Note: the PDK is modified. The flow below ran on ASAP7 with modified .lib files, in which the cells' delays, pin capacitances and power were randomly rescaled. The results are therefore not those of the original ASAP7. The other PDK files (.lef, .gds, wire RC) are unchanged.

`src/rtl/tmds_decoder_aligner.sv`:
```
// TMDS receive channel: finds the 10-bit word boundary from control tokens,
// then decodes aligned words into pixel bytes or control bits.
module tmds_decoder_aligner #(
  parameter int CTRL_RUN = 4,
  parameter int TIMEOUT  = 4096
) (
  input  logic       i_clk,
  input  logic       i_rst,
  input  logic [9:0] i_tmds_raw,
  output logic [7:0] o_data,
  output logic [1:0] o_ctrl,
  output logic       o_de,
  output logic       o_locked,
  output logic [3:0] o_phase,
  output logic       o_err
);

  localparam int DW = $clog2(TIMEOUT);
  localparam int RW = $clog2(CTRL_RUN + 1);

  typedef enum logic [0:0] {SEARCH, LOCKED} state_t;

  state_t        state, state_next;
  logic [9:0]    prev_q, stage_a, aligned;
  logic          a_valid;
  logic [19:0]   window;
  logic [4:0]    shift;
  logic [3:0]    phase, phase_next;
  logic [RW-1:0] run_cnt, run_next;
  logic [DW-1:0] dwell_cnt, dwell_next, idle_cnt, idle_next;
  logic          phase_step, lost, is_token, out_locked;
  logic [1:0]    tok_code;
  logic [7:0]    d, dec;

  assign window  = {i_tmds_raw, prev_q};
  assign shift   = {1'b0, phase};
  assign aligned = window[shift +: 10];
  assign o_phase = phase;

  always_comb begin
    is_token = 1'b1;
    tok_code = 2'b00;
    case (stage_a)
      10'b1101010100: tok_code = 2'b00;
      10'b0010101011: tok_code = 2'b01;
      10'b0101010100: tok_code = 2'b10;
      10'b1010101011: tok_code = 2'b11;
      default:        is_token = 1'b0;
    endcase
  end

  // Undo the optional inversion, then the XOR/XNOR transition chain.
  always_comb begin
    d      = stage_a[9] ? ~stage_a[7:0] : stage_a[7:0];
    dec    = 8'h00;
    dec[0] = d[0];
    for (int i = 1; i < 8; i++) begin
      dec[i] = stage_a[8] ? (d[i] ^ d[i-1]) : ~(d[i] ^ d[i-1]);
    end
  end

  always_comb begin
    state_next = state;
    phase_next = phase;
    run_next   = run_cnt;
    dwell_next = dwell_cnt;
    idle_next  = idle_cnt;
    phase_step = 1'b0;
    lost       = 1'b0;
    case (state)
      SEARCH: begin
        if (a_valid) begin
          if (is_token) begin
            run_next = (run_cnt == RW'(CTRL_RUN)) ? run_cnt : run_cnt + 1'b1;
          end else begin
            run_next = '0;
          end
        end
        dwell_next = dwell_cnt + 1'b1;
        // A completed token run wins over a dwell timeout in the same cycle.
        if (run_next == RW'(CTRL_RUN)) begin
          state_next = LOCKED;
          idle_next  = '0;
          run_next   = '0;
          dwell_next = '0;
        end else if (dwell_cnt == DW'(TIMEOUT - 1)) begin
          phase_next = (phase == 4'd9) ? 4'd0 : phase + 4'd1;
          run_next   = '0;
          dwell_next = '0;
          phase_step = 1'b1;
        end
      end
      LOCKED: begin
        if (idle_cnt == DW'(TIMEOUT - 1)) begin
          state_next = SEARCH;
          lost       = 1'b1;
          run_next   = '0;
          dwell_next = '0;
          idle_next  = '0;
        end else begin
          idle_next = is_token ? '0 : idle_cnt + 1'b1;
        end
      end
      default: state_next = SEARCH;
    endcase
  end

  assign out_locked = (state == LOCKED) && !lost;

  // Stage A loaded with the old phase is stale once the phase moves.
  always_ff @(posedge i_clk) begin
    prev_q <= i_tmds_raw;
    if (i_rst) begin
      state     <= SEARCH;
      phase     <= 4'd0;
      run_cnt   <= '0;
      dwell_cnt <= '0;
      idle_cnt  <= '0;
      stage_a   <= 10'd0;
      a_valid   <= 1'b0;
    end else begin
      state     <= state_next;
      phase     <= phase_next;
      run_cnt   <= run_next;
      dwell_cnt <= dwell_next;
      idle_cnt  <= idle_next;
      stage_a   <= aligned;
      a_valid   <= !phase_step;
    end
  end

  always_ff @(posedge i_clk) begin
    if (i_rst) begin
      o_data   <= 8'h00;
      o_ctrl   <= 2'b00;
      o_de     <= 1'b0;
      o_locked <= 1'b0;
      o_err    <= 1'b0;
    end else begin
      o_err    <= lost;
      o_locked <= out_locked;
      if (!out_locked) begin
        o_de   <= 1'b0;
        o_ctrl <= 2'b00;
        o_data <= 8'h00;
      end else if (is_token) begin
        o_de   <= 1'b0;
        o_ctrl <= tok_code;
        o_data <= 8'h00;
      end else begin
        o_de   <= 1'b1;
        o_data <= dec;
      end
    end
  end

endmodule

```
`config.mk`:
```
export PLATFORM = asap7
export DESIGN_NAME = tmds_decoder_aligner
export DESIGN_NICKNAME = d
export VERILOG_FILES = /design/src/rtl/tmds_decoder_aligner.sv
export SDC_FILE = /design/constraint.sdc
export NUM_CORES = 1
export LEC_CHECK = 0
export BUFFER_PORTS_ARGS = -buffer_cell BUFx4_ASAP7_75t_R
export CAP_MARGIN = 15
export CELL_PAD_IN_SITES_DETAIL_PLACEMENT = 1
export CELL_PAD_IN_SITES_GLOBAL_PLACEMENT = 2
export CORE_MARGIN = 1
export CORE_UTILIZATION = 40
export CORNER = TC
export CTS_BUF_LIST = BUFx8_ASAP7_75t_R BUFx16f_ASAP7_75t_R
export CTS_CLUSTER_SIZE = 30
export DETAILED_ROUTE_END_ITERATION = 8
export GPL_ROUTABILITY_DRIVEN = 0
export PLACE_DENSITY = 0.81
export SYNTH_ARGS = -nofsm -noshare
export SYNTH_HDL_FRONTEND = slang
export SYNTH_SLANG_ARGS = --single-unit
export TC_NLDM_LIB_FILES = /design/modified/asap7sc7p5t_AO_RVT_TT_nldm_211120.lib /design/modified/asap7sc7p5t_INVBUF_RVT_TT_nldm_220122.lib /design/modified/asap7sc7p5t_OA_RVT_TT_nldm_211120.lib /design/modified/asap7sc7p5t_SIMPLE_RVT_TT_nldm_211120.lib /design/modified/asap7sc7p5t_SEQ_RVT_TT_nldm_220123.lib
```
`constraint.sdc`:
```
# times in ps, capacitances in fF
create_clock -name i_clk -period 372 [get_ports i_clk]
set_input_delay 74.4 -clock i_clk [delete_from_list [all_inputs] [get_ports i_clk]]
set_output_delay 74.4 -clock i_clk [all_outputs]
set_load 2 [all_outputs]
```
`asap7_excerpts/config.mk`:
```
# Some lines of asap7/config.mk
# A value set with ?= is a default, which the design's own settings replace.
export DONT_USE_CELLS          = *x1p*_ASAP7* *xp*_ASAP7*
export DONT_USE_CELLS          += SDF* ICG*
export IO_PLACER_H             ?= M4
export IO_PLACER_V             ?= M5
export MIN_ROUTING_LAYER       ?= M2
export MIN_CLK_ROUTING_LAYER   ?= M4
export MAX_ROUTING_LAYER       ?= M7
```
`asap7_excerpts/tech.lef`:
```
# Some lines of asap7/lef/asap7_tech_1x_201209.lef
LAYER M1
  TYPE ROUTING ;
  DIRECTION VERTICAL ;
  PITCH 0.036 ;
  WIDTH 0.018 ;
END M1
LAYER M2
  TYPE ROUTING ;
  DIRECTION HORIZONTAL ;
  WIDTH 0.018 ;
  PITCH 0.045 0.036 ;
END M2
LAYER M3
  TYPE ROUTING ;
  DIRECTION VERTICAL ;
  PITCH 0.036 ;
  WIDTH 0.018 ;
END M3
LAYER M4
  TYPE ROUTING ;
  DIRECTION HORIZONTAL ;
  PITCH 0.048 ;
  WIDTH 0.024 ;
END M4
LAYER M5
  TYPE ROUTING ;
  DIRECTION VERTICAL ;
  PITCH 0.048 ;
  WIDTH 0.024 ;
END M5
LAYER M6
  TYPE ROUTING ;
  DIRECTION HORIZONTAL ;
  PITCH 0.064 ;
  WIDTH 0.032 ;
END M6
LAYER M7
  TYPE ROUTING ;
  DIRECTION VERTICAL ;
  PITCH 0.064 ;
  WIDTH 0.032 ;
  TYPE ROUTING ;
  DIRECTION VERTICAL ;
END M7
# Some lines of asap7/lef/asap7sc7p5t_28_R_1x_220121a.lef
SITE asap7sc7p5t
  CLASS CORE ;
  SIZE 0.054 BY 0.270 ;
END asap7sc7p5t
```
`asap7_excerpts/setRC.tcl`:
```
# Some lines of asap7/setRC.tcl
# kohm/um and fF/um, for estimates until the routed wires are extracted.
set_layer_rc -layer M2 -resistance 4.62311E-02 -capacitance 1.84542E-01
set_layer_rc -layer M3 -resistance 3.63251E-02 -capacitance 1.53955E-01
set_layer_rc -layer M4 -resistance 2.03083E-02 -capacitance 1.89434E-01
set_layer_rc -layer M5 -resistance 1.93005E-02 -capacitance 1.71593E-01
set_layer_rc -layer M6 -resistance 1.18619E-02 -capacitance 1.76146E-01
set_layer_rc -layer M7 -resistance 1.25311E-02 -capacitance 1.47030E-01
set_wire_rc -signal -resistance 3.23151E-02 -capacitance 1.73323E-01
set_wire_rc -clock -resistance 5.13971E-02 -capacitance 1.44549E-01
```
`asap7_excerpts/modified/cells.lib`:
```
/* modified .lib: these are not the original PDK's values */
/* An excerpt, not the whole library; the values are the modified ones that the flow read. Cells:
   for some kinds of gate, the type with the most total area after synthesis of the first run. Some
   cells of the worst setup path after synthesis of the first run are included. Some of that path's
   arcs have their delay table, with only the index points near the path's slews and loads. Where
   several tables fit an arc's edges, the slowest sets its delay; tables that set no delay on this
   path are left out. Further tables are examples, with their first few index points only. Units and
   nominal conditions, the same in each file, are given once. Everything else is left out. */
/* /design/modified/asap7sc7p5t_AO_RVT_TT_nldm_211120.lib (modified) */
library (asap7sc7p5t_AO_RVT_TT_nldm_211120) {
  delay_model : table_lookup;
  capacitive_load_unit (1,ff);
  leakage_power_unit : "1pW";
  time_unit : "1ps";
  voltage_unit : "1V";
  nom_voltage : 0.7;
  lu_table_template (delay_template_7x7_x1) {
    variable_1 : input_net_transition;
    variable_2 : total_output_net_capacitance;
  }
  cell (AO21x1_ASAP7_75t_R) {
    area : 0.08748;
    leakage_power () {
      value : 140.746;
    }
    pin (Y) {
      direction : output;
      function : "(A1 * A2) + (B)";
    }
    pin (A1) {
      direction : input;
      capacitance : 0.633868;
    }
    pin (A2) {
      direction : input;
      capacitance : 0.649823;
    }
    pin (B) {
      direction : input;
      capacitance : 0.65064;
    }
  }
  cell (AOI221x1_ASAP7_75t_R) {
    area : 0.20412;
    pin (Y) {
      direction : output;
      function : "(!A1 * !B1 * !C) + (!A1 * !B2 * !C) + (!A2 * !B1 * !C) + (!A2 * !B2 * !C)";
      timing () {
        related_pin : "B1";
        timing_sense : negative_unate;
        timing_type : combinational;
        when : "(A1 * !A2 * B2 * !C)";
        cell_rise (delay_template_7x7_x1) {
          index_1 ("5, 10, 20");
          index_2 ("0.72, 1.44, 2.88");
          values ( \
            "11.4352, 15.1281, 22.4204", \
            "12.5647, 16.2906, 23.6177", \
            "14.7005, 18.4651, 25.8093" \
          );
        }
      }
    }
    pin (A1) {
      direction : input;
      capacitance : 1.0058;
    }
    pin (A2) {
      direction : input;
      capacitance : 0.952427;
    }
    pin (B1) {
      direction : input;
      capacitance : 1.00543;
    }
    pin (B2) {
      direction : input;
      capacitance : 0.95886;
    }
    pin (C) {
      direction : input;
      capacitance : 0.99095;
    }
  }
}
/* /design/modified/asap7sc7p5t_INVBUF_RVT_TT_nldm_220122.lib (modified) */
library (asap7sc7p5t_INVBUF_RVT_TT_nldm_211120) {
  lu_table_template (delay_template_7x7_x1) {
    variable_1 : input_net_transition;
    variable_2 : total_output_net_capacitance;
  }
  cell (BUFx2_ASAP7_75t_R) {
    area : 0.0729;
    leakage_power () {
      value : 255.117;
    }
    pin (Y) {
      direction : output;
      function : "A";
      timing () {
        related_pin : "A";
        timing_sense : positive_unate;
        timing_type : combinational;
        cell_rise (delay_template_7x7_x1) {
          index_1 ("5, 10, 20");
          index_2 ("1.44, 2.88, 5.76");
          values ( \
            "16.1108, 19.265, 24.949", \
            "17.8019, 20.8899, 26.678", \
            "20.8752, 23.9841, 29.643" \
          );
        }
      }
    }
    pin (A) {
      direction : input;
      capacitance : 0.59305;
    }
  }
  cell (INVx1_ASAP7_75t_R) {
    area : 0.04374;
    leakage_power () {
      value : 52.182;
    }
    pin (Y) {
      direction : output;
      function : "!A";
    }
    pin (A) {
      direction : input;
      capacitance : 0.762511;
    }
  }
  cell (INVx2_ASAP7_75t_R) {
    area : 0.05832;
    pin (Y) {
      direction : output;
      function : "!A";
      timing () {
        related_pin : "A";
        timing_sense : negative_unate;
        timing_type : combinational;
        cell_fall (delay_template_7x7_x1) {
          index_1 ("40, 80, 160");
          index_2 ("1.44, 2.88, 5.76");
          values ( \
            "13.2298, 18.1384, 25.4431", \
            "17.2614, 24.0514, 34.2725", \
            "22.2525, 31.6442, 45.5785" \
          );
        }
      }
    }
    pin (A) {
      direction : input;
      capacitance : 1.46716;
    }
  }
}
/* /design/modified/asap7sc7p5t_OA_RVT_TT_nldm_211120.lib (modified) */
library (asap7sc7p5t_OA_RVT_TT_nldm_211120) {
  lu_table_template (delay_template_7x7_x1) {
    variable_1 : input_net_transition;
    variable_2 : total_output_net_capacitance;
  }
  power_lut_template (power_template_7x7_x1) {
    variable_1 : input_transition_time;
    variable_2 : total_output_net_capacitance;
  }
  cell (OA211x2_ASAP7_75t_R) {
    area : 0.11664;
    leakage_power () {
      value : 193.304;
    }
    pin (Y) {
      direction : output;
      function : "(A1 * B * C) + (A2 * B * C)";
      timing () {
        related_pin : "A1";
        timing_sense : positive_unate;
        timing_type : combinational;
        cell_rise (delay_template_7x7_x1) {
          index_1 ("5, 10");
          index_2 ("1.44, 2.88, 5.76");
          values ( \
            "30.4776, 35.3279, 43.4261", \
            "32.1099, 36.9664, 45.0549" \
          );
        }
      }
      internal_power () {
        related_pin : "C";
        when : "(!A1 * A2 * B)";
        rise_power (power_template_7x7_x1) {
          index_1 ("5, 10, 20");
          index_2 ("1.44, 2.88, 5.76");
          values ( \
            "0.253607, 0.261937, 0.27258", \
            "0.250951, 0.259469, 0.270843", \
            "0.249059, 0.256923, 0.267614" \
          );
        }
      }
    }
    pin (A1) {
      direction : input;
      capacitance : 0.600353;
    }
    pin (A2) {
      direction : input;
      capacitance : 0.635797;
    }
    pin (B) {
      direction : input;
      capacitance : 0.484389;
    }
    pin (C) {
      direction : input;
      capacitance : 0.497478;
    }
  }
}
/* /design/modified/asap7sc7p5t_SIMPLE_RVT_TT_nldm_211120.lib (modified) */
library (asap7sc7p5t_SIMPLE_RVT_TT_nldm_211120) {
  lu_table_template (delay_template_7x7_x1) {
    variable_1 : input_net_transition;
    variable_2 : total_output_net_capacitance;
  }
  power_lut_template (power_template_7x7_x1) {
    variable_1 : input_transition_time;
    variable_2 : total_output_net_capacitance;
  }
  cell (AND2x2_ASAP7_75t_R) {
    area : 0.08748;
    leakage_power () {
      value : 223.181;
    }
    pin (Y) {
      direction : output;
      function : "(A * B)";
      timing () {
        related_pin : "A";
        timing_sense : positive_unate;
        timing_type : combinational;
        cell_rise (delay_template_7x7_x1) {
          index_1 ("5, 10");
          index_2 ("1.44, 2.88, 5.76");
          values ( \
            "15.1086, 17.8946, 22.7351", \
            "16.0504, 18.828, 23.6871" \
          );
        }
      }
      internal_power () {
        related_pin : "B";
        rise_power (power_template_7x7_x1) {
          index_1 ("5, 10, 20");
          index_2 ("1.44, 2.88");
          values ( \
            "0.192607, 0.201326", \
            "0.188887, 0.197511", \
            "0.182185, 0.18719" \
          );
        }
      }
    }
    pin (A) {
      direction : input;
      capacitance : 0.492993;
    }
    pin (B) {
      direction : input;
      capacitance : 0.536848;
    }
  }
  cell (NAND2x1_ASAP7_75t_R) {
    area : 0.08748;
    leakage_power () {
      value : 93.9726;
    }
    pin (Y) {
      direction : output;
      function : "(!A) + (!B)";
    }
    pin (A) {
      direction : input;
      capacitance : 0.970379;
    }
    pin (B) {
      direction : input;
      capacitance : 0.970524;
    }
  }
  cell (NAND2x2_ASAP7_75t_R) {
    area : 0.1458;
    pin (Y) {
      direction : output;
      function : "(!A) + (!B)";
      timing () {
        related_pin : "B";
        timing_sense : negative_unate;
        timing_type : combinational;
        cell_rise (delay_template_7x7_x1) {
          index_1 ("20, 40, 80");
          index_2 ("2.88, 5.76");
          values ( \
            "21.9951, 29.6418", \
            "29.4403, 39.1067", \
            "40.1671, 53.1824" \
          );
        }
      }
    }
    pin (A) {
      direction : input;
      capacitance : 1.88361;
    }
    pin (B) {
      direction : input;
      capacitance : 1.99873;
    }
  }
  cell (NOR2x1_ASAP7_75t_R) {
    area : 0.08748;
    leakage_power () {
      value : 92.731;
    }
    pin (Y) {
      direction : output;
      function : "(!A * !B)";
      timing () {
        related_pin : "A";
        timing_sense : negative_unate;
        timing_type : combinational;
        cell_rise (delay_template_7x7_x1) {
          index_1 ("5, 10, 20");
          index_2 ("0.72, 1.44");
          values ( \
            "12.7247, 16.5714", \
            "14.7862, 18.6633", \
            "18.0593, 22.3734" \
          );
        }
      }
    }
    pin (A) {
      direction : input;
      capacitance : 1.34182;
    }
    pin (B) {
      direction : input;
      capacitance : 1.36302;
    }
  }
  cell (OR3x1_ASAP7_75t_R) {
    area : 0.08748;
    leakage_power () {
      value : 101.75;
    }
    pin (Y) {
      direction : output;
      function : "(A) + (B) + (C)";
    }
    pin (A) {
      direction : input;
      capacitance : 0.668405;
    }
    pin (B) {
      direction : input;
      capacitance : 0.62496;
    }
    pin (C) {
      direction : input;
      capacitance : 0.625283;
    }
  }
  cell (OR4x2_ASAP7_75t_R) {
    area : 0.11664;
    pin (Y) {
      direction : output;
      function : "(A) + (B) + (C) + (D)";
      timing () {
        related_pin : "C";
        timing_sense : positive_unate;
        timing_type : combinational;
        cell_fall (delay_template_7x7_x1) {
          index_1 ("20, 40");
          index_2 ("2.88, 5.76, 11.52");
          values ( \
            "56.226, 64.1667, 77.0027", \
            "60.3469, 68.2687, 81.1179" \
          );
        }
      }
    }
    pin (A) {
      direction : input;
      capacitance : 0.671505;
    }
    pin (B) {
      direction : input;
      capacitance : 0.623282;
    }
    pin (C) {
      direction : input;
      capacitance : 0.619606;
    }
    pin (D) {
      direction : input;
      capacitance : 0.639284;
    }
  }
  cell (OR5x1_ASAP7_75t_R) {
    area : 0.11664;
    pin (Y) {
      direction : output;
      function : "(A) + (B) + (C) + (D) + (E)";
      timing () {
        related_pin : "D";
        timing_sense : positive_unate;
        timing_type : combinational;
        cell_fall (delay_template_7x7_x1) {
          index_1 ("20, 40, 80");
          index_2 ("2.88, 5.76, 11.52");
          values ( \
            "63.8271, 76.5152, 98.5016", \
            "67.6161, 80.3057, 102.306", \
            "73.7626, 86.5939, 108.652" \
          );
        }
      }
    }
    pin (A) {
      direction : input;
      capacitance : 0.583827;
    }
    pin (B) {
      direction : input;
      capacitance : 0.530724;
    }
    pin (C) {
      direction : input;
      capacitance : 0.528847;
    }
    pin (D) {
      direction : input;
      capacitance : 0.529559;
    }
    pin (E) {
      direction : input;
      capacitance : 0.571717;
    }
  }
  cell (XNOR2x2_ASAP7_75t_R) {
    area : 0.16038;
    leakage_power () {
      value : 361.902;
    }
    pin (Y) {
      direction : output;
      function : "(A * B) + (!A * !B)";
      timing () {
        related_pin : "A";
        timing_sense : positive_unate;
        timing_type : combinational;
        when : "B";
        cell_rise (delay_template_7x7_x1) {
          index_1 ("5, 10, 20");
          index_2 ("1.44, 2.88, 5.76");
          values ( \
            "31.0583, 36.2998, 45.3012", \
            "32.6959, 37.9367, 46.9399", \
            "35.8844, 41.1079, 50.0775" \
          );
        }
      }
    }
    pin (A) {
      direction : input;
      capacitance : 0.904569;
    }
    pin (B) {
      direction : input;
      capacitance : 0.874524;
    }
  }
}
/* /design/modified/asap7sc7p5t_SEQ_RVT_TT_nldm_220123.lib (modified) */
library (asap7sc7p5t_SEQ_RVT_TT_nldm_220123) {
  lu_table_template (delay_template_7x7) {
    variable_1 : input_net_transition;
    variable_2 : total_output_net_capacitance;
  }
  power_lut_template (passive_power_template_7x1) {
    variable_1 : input_transition_time;
  }
  cell (DFFHQNx1_ASAP7_75t_R) {
    area : 0.2916;
    leakage_power () {
      value : 337.713;
    }
    pin (QN) {
      direction : output;
      function : "IQN";
      timing () {
        related_pin : "CLK";
        timing_sense : non_unate;
        timing_type : rising_edge;
        cell_fall (delay_template_7x7) {
          index_1 ("5, 10, 20");
          index_2 ("1.44, 2.88, 5.76");
          values ( \
            "38.4781, 44.7981, 54.2421", \
            "39.7985, 46.1192, 55.5634", \
            "42.2859, 48.6053, 58.0519" \
          );
        }
      }
    }
    pin (CLK) {
      direction : input;
      capacitance : 0.550694;
      internal_power () {
        when : "(!D * !QN)";
        fall_power (passive_power_template_7x1) {
          index_1 ("5, 10");
          values ( \
            "0.711558, 0.707302" \
          );
        }
      }
    }
    pin (D) {
      direction : input;
      capacitance : 0.648234;
    }
    ff (IQN,IQNN) {
      clocked_on : "CLK";
      next_state : "!D";
    }
  }
}
```
Results with the modified .lib:
# Use of the excerpt's cells after synthesis of the first run
# synth_cell_usage
lib_cell	n	total_area_um2
DFFHQNx1	66	19.246
OA211x2	32	3.732
AND2x2	31	2.712
NOR2x1	31	2.712
OR3x1	31	2.712
INVx1	60	2.624
NAND2x1	27	2.362
AO21x1	25	2.187
BUFx2	30	2.187
XNOR2x2	10	1.604
OR5x1	5	0.583
AOI221x1	1	0.204
NAND2x2	1	0.146
OR4x2	1	0.117
INVx2	1	0.058
types not in the excerpt (24)	145	16.505
total	497	59.691

# Slew, load and delay along the worst setup path after synthesis of the first run
# OpenSTA, ideal clock, no wires.
# synth_path_start
path_kind	register -> register
launch_clock_arrival_ps	0.0
# synth_path_arcs
lib_cell	arc	edge_in_out	input_slew_ps	output_load_fF	arc_delay_ps
DFFHQNx1	CLK->QN	rise->fall	0.0	3.95	47.0
OR5x1	D->Y	fall->fall	31.7	3.22	67.6
OR4x2	C->Y	fall->fall	36.2	4.91	65.1
NAND2x2	B->Y	fall->rise	31.7	4.49	31.3
INVx2	A->Y	rise->fall	40.7	1.99	15.2
OR4x1	C->Y	fall->fall	16.6	1.01	42.8
AOI221x1	B1->Y	fall->rise	17.4	0.65	13.8
# synth_capture
arrival_time_ps	282.7
required_ps	355.8
path_slack_ps	73.0

Results with the modified .lib:
==> results.tsv, run 1 <==
metric	value	unit
synth-adder-area-share	0	%
ff_latch_area	19.2	µm²
setup_viol	0	
grt_use_total	7.49	%
cp.arrival	375	ps
h-tree-depth	3	
routed_wl	1180	µm
fmax	3000	MHz
synth-seq-area-share	32.2	%
start_util	41.4	%
worst_setup_path_end_kind	flop	
cts_hold_buf	0	
synth_seq_cells	66	
ios	29	
die_h	14.2	µm
synth-compound-area-share	25.6	%
synth_xor_area_share	3.22	%
fp.dieW	14.2	µm
drive_gt1_share	34.4	%
clock_sinks	66	
layout.nets	530	
min-delay-start	i_tmds_raw[6]	
p_leak	87.8	nW
cp-start-kind	flop	
max_slew_margin	71.2	%
drv_slew	0	
rsz0062_at_grt	no	
pre_cts_ws	39.3	ps
status	complete, no violations	
tns	0	ps
synth_fp_nets	509	
synth_flop_cell	DFFHQNx1	
multi_input_area	34.7	µm²
drt-initial-drc-count	85	
cts_buffers	9	
final_common_cell	DFFHQNx1	
synth-simple-area-share	29.3	%
cts_root_buf	BUFx8	
fin_skew	3.01	ps
fp.coreArea	144	µm²
min_period	334	ps
synth.distinct_cells	39	
crit_fanout	9	
fin_crit_sh	89.7	%
postCtsSetupBuffers	0	
layout_common_cells	DFFHQNx1 (66), INVx1 (61), OA211x2 (32)	
detail_route.wl_per_cell	1.92	µm
maxCapViolations	0	
critPathRequiredTime	413	ps
crit_type	reg2reg	
hpwl	869	µm
insertedDiodeCount	0	
row_count	44	
postLayoutCoreUtil	45.9	%
power_density	7910	mW/mm²
first_global_vias	4137	
hold_path_class	in2reg	
yosysWarnings	1	
syn_inst	497	
synthArstFlopShare	0	%
ant_nets	0	
port_buffers	28	
cts_tree	done	
clockBufferDepth	2	
area_delta_synth_final	10.9	%
post_cts_resized	0	
firstDrtPassIters	3	
grt_max_degree	26	
grt-ovfl-total	0	
insertion_delay	52	ps
reg2reg_from	idle_cnt[6]	
design.die.area	202	µm²
fillers	949	
tightest_slew	92.0	ps
drc_errors	0	
peakVddDrop	2260	µV
syn_avg_cell_area	0.120	µm²
grt_pass1_wl	1940	µm
via_count	4202	
hold_violations	0	
cp-startpoint	idle_cnt[6]	
syn_area	59.7	µm²
vias_per_cell	6.88	
setup_ws	38.2	ps
clk_pin_slew	16	ps
synth_comb_area_leader	simple AND/OR/NAND/NOR gates	
stage by stage:
| step | hold slack (ps) | area [µm²] | power, mW | cells |
|---|---|---|---|---|
| global placement | 45.3 | 63.9 | 0.325 | 595 |
| detailed placement | 46.8 | 63.9 | 0.326 | 595 |
| finish | 34.6 | 66.2 | 0.523 | 611 |
| CTS | 33.2 | 66.2 | 0.527 | 611 |
| global route | 32.0 | 66.2 | 0.535 | 611 |
| floorplan | 43.6 | 59.7 | 0.318 | 497 |
final timing paths:
path / end / slack (ps) / cells after the start
setup / recovery: dwell_cnt[3] / 38 / 6
hold / removal: prev_q[6] / 35 / 1
setup reg to reg: dwell_cnt[3] / 38 / 6
hold reg to reg: dwell_cnt[11] / 46 / 1
power breakdown:
part | internal (mW) | switching [mW]
clock network | 0.113 | 0.0934
logic | 0.0273 | 0.0191
registers | 0.265 | 0.00622
total | 0.405 | 0.119
layout make-up:
class | count | share of cell area (%)
clock buffers | 11 | 2.91
inverters | 61 | 4.05
well taps | 88 | 3.88
flip-flops and latches | 66 | 29.1
multi-input cells | 332 | 52.4
repair buffers | 48 | 7.14
clock inverters | 5 | 0.529
registers in the layout (all words and copies together), names as in the netlist:
| signal | cells |
|---|---|
| a_valid | 1 |
| run_cnt | 3 |
| o_locked | 1 |
| state | 1 |
| o_phase | 4 |
| dwell_cnt | 12 |
| o_de | 1 |
| prev_q | 10 |
| o_data | 8 |
| o_ctrl | 2 |
| stage_a | 10 |
| idle_cnt | 12 |
| o_err | 1 |
synthesized netlist by cell type, drive strengths merged, types with 8 or more instances:
library cell  count  area [µm²]
OA211            32        3.73
INV              61        2.68
NOR2             31        2.71
AND4              8       0.816
OR3              31        2.71
AO21             25        2.19
AOI21            17        1.98
BUF              38        3.06
DFFHQN           66        19.2
AND3             21        1.84
OAI21            10        1.17
OA21             26        2.65
XNOR2            10        1.60
OR4              21        2.16
NAND2            28        2.51
AND2             31        2.71
per-layer routing:
layer,wire (µm),part of all wire [%],vias to the layer above,GRT usage [%]
M6,0,0,0,0
M1,-,-,1766,-
M3,579,49,112,14.7
M5,25,2.1,0,2.22
M4,63,5.4,22,1.96
M2,506,43,2302,17.5
M7,0,0,-,0
cells by family after synthesis:
family	count (synthesis)
and+or+nand+nor	188
xor gates and xnor gates	12
AOI/OAI and AO/OA	132
DFF	66
buffers and inverters	99
critical path: stages, from the launching register on:
cell	delay, ps
DFFHQNx1	53
OR5x1	71
OR4x2	61
NAND2x2	44
BUFx3	38
AND4x1	26
OA21x2	24
(Power assumes the default switching activity.)
==> run 2: changes to the inputs <==
PLACE_DENSITY = not set   (was 0.81)
PLACE_DENSITY_LB_ADDON = 0.1   (was not set)
TNS_END_PERCENT = 10   (was not set)
Results with the modified .lib:
==> run 2 against run 1 <==
  * Wire length increased by 4.1%
  * Critical path type is now reg2out
  * Highest routed layer unchanged
  * Non-clock buffer count increased by 2
  * Maximum frequency decreased by 4.8%
  * First-iteration DRC count increased by 9.4%
==> results.tsv, run 2 (same netlist as run 1, synthesis figures left out) <==
metric	value	unit	change
worst_setup_path_end_kind	output port		was flop
hpwl	918	µm	was 869 µm
start_util	41.4	%	unchanged
detail_route.wl_per_cell	2.00	µm	was 1.92 µm
m2_length	527	µm	was 506 µm
first_global_vias	4078		was 4,137
routed_wl	1220	µm	was 1180 µm
hold_path_class	in2reg		unchanged
fin_crit_sh	94.3	%	was 89.7%
h-tree-depth	3		unchanged
peakVddDrop	2040	µV	was 2260 µV
fmax	2850	MHz	was 3000 MHz
cp-start-kind	flop		unchanged
crit_fanout	19		was 9
via_count	4351		was 4,202
place_area	64.1	µm²	was 63.9 µm²
drc_errors	0		unchanged
ios	29		unchanged
cts_tree	done		unchanged
firstDrtPassIters	6		was 3
post_cts_resized	0		unchanged
cts_buffers	9		unchanged
clockBufferDepth	2		unchanged
cts_hold_buf	0		unchanged
reg_top3	dwell_cnt x12, idle_cnt x12		unchanged
final_common_cell	DFFHQNx1		unchanged
layout_common_cells	DFFHQNx1 (66), INVx1 (60), OA211x2 (32)		was DFFHQNx1 (66), INVx1 (61), OA211x2 (32)
final_cells	613		was 611
hold_violations	0		unchanged
row_count	44		unchanged
cp.arrival	276	ps	was 375 ps
clk_pin_slew	17	ps	was 16 ps
min_period	351	ps	was 334 ps
dr_wl_m4	76	µm	was 63 µm
tightest_slew	115	ps	was 92.0 ps
fin_skew	3.16	ps	was 3.01 ps
grt_use_total	7.88	%	was 7.49%
design.die.area	202	µm²	unchanged
crit_type	reg2out		was reg2reg
status	complete, no violations		unchanged
drv_slew	0		unchanged
maxCapViolations	0		unchanged
tns	0	ps	unchanged
setup_viol	0		unchanged
setup_ws	21.3	ps	was 38.2 ps
power_density	7750	mW/mm²	was 7910 mW/mm²
grt_pass1_wl	2010	µm	was 1940 µm
critPathRequiredTime	298	ps	was 413 ps
grt-ovfl-total	0		unchanged
insertion_delay	52	ps	about the same
drt-initial-drc-count	93		was 85
max_slew_margin	64.0	%	was 71.2%
layout.nets	532		was 530
dp_cells	597		was 595
pre_cts_ws	31.9	ps	was 39.3 ps
fillers	955		was 949
wl_m3	594	µm	was 579 µm
vias_per_cell	7.10		was 6.88
cts_root_buf	BUFx8		unchanged
area_delta_synth_final	10.9	%	about the same
ant_nets	0		unchanged
clock_sinks	66		unchanged
insertedDiodeCount	0		unchanged
drive_gt1_share	34.9	%	was 34.4%
fp.dieW	14.2	µm	unchanged
finalHoldWorstSlack	33.8	ps	was 34.6 ps
rsz0062_at_grt	no		unchanged
design_area	66.2	µm²	about the same
postCtsSetupBuffers	0		unchanged
p_leak	87.8	nW	about the same
port_buffers	28		unchanged
fp.coreArea	144	µm²	unchanged
die_h	14.2	µm	unchanged
grt_max_degree	26		unchanged
-- run 2: changes by cell type in the layout (fill, tap and decap cells not counted), sizes merged --
cell	change
INV	+2
-- run 2: critical path, stage by stage, from the launching register on --
cell	delay (ps)
DFFHQNx1	86
INVx1	67
BUFx3	40
BUFx4	28
-- run 2: final cells by class --
type                    count  area, µm²  area share, %
multi-input cells         332       34.7           52.4
repair buffers             50       4.90           7.40
clock buffers               9       1.57           2.38
well taps                  88       2.57           3.88
flip-flops and latches     66       19.2           29.1
inverters                  61       2.68           4.05
clock inverters             7      0.539          0.815
-- run 2: routing by layer --
metal  GRT usage (%)  part of all wire, %  up-vias
M1                 -                    -     1770
M6                 0                    0        0
M3              15.4                   49      180
M5              2.32                  2.0        0
M4              1.86                  6.2       23
M2              18.7                   43     2378
M7                 0                    0        -
-- run 2: final timing paths --
check / end / cells after the start / startpoint / slack (ps)
hold reg to reg: dwell_cnt[11] / 1 / dwell_cnt[11] / 46
setup reg to reg: dwell_cnt[11] / 6 / idle_cnt[4] / 31
hold / removal: prev_q[5] / 1 / i_tmds_raw[5] / 34
setup / recovery: o_phase[1] / 3 / o_phase[1] / 21
-- run 2: stage by stage --
| step | util, % | total power, mW |
|---|---|---|
| CTS | 45.9 | 0.518 |
| global route | 45.9 | 0.526 |
| detailed placement | 44.4 | 0.326 |
| global placement | 44.4 | 0.326 |
| finish | 45.9 | 0.513 |
| floorplan | - | 0.318 |
-- run 2: where the power goes --
group	internal (mW)	leakage, nW	total, mW	switching, mW
Sequential	0.264	21.6	0.270	0.00583
Clock	0.0961	4.62	0.196	0.0996
Combinational	0.0277	61.6	0.0476	0.0198
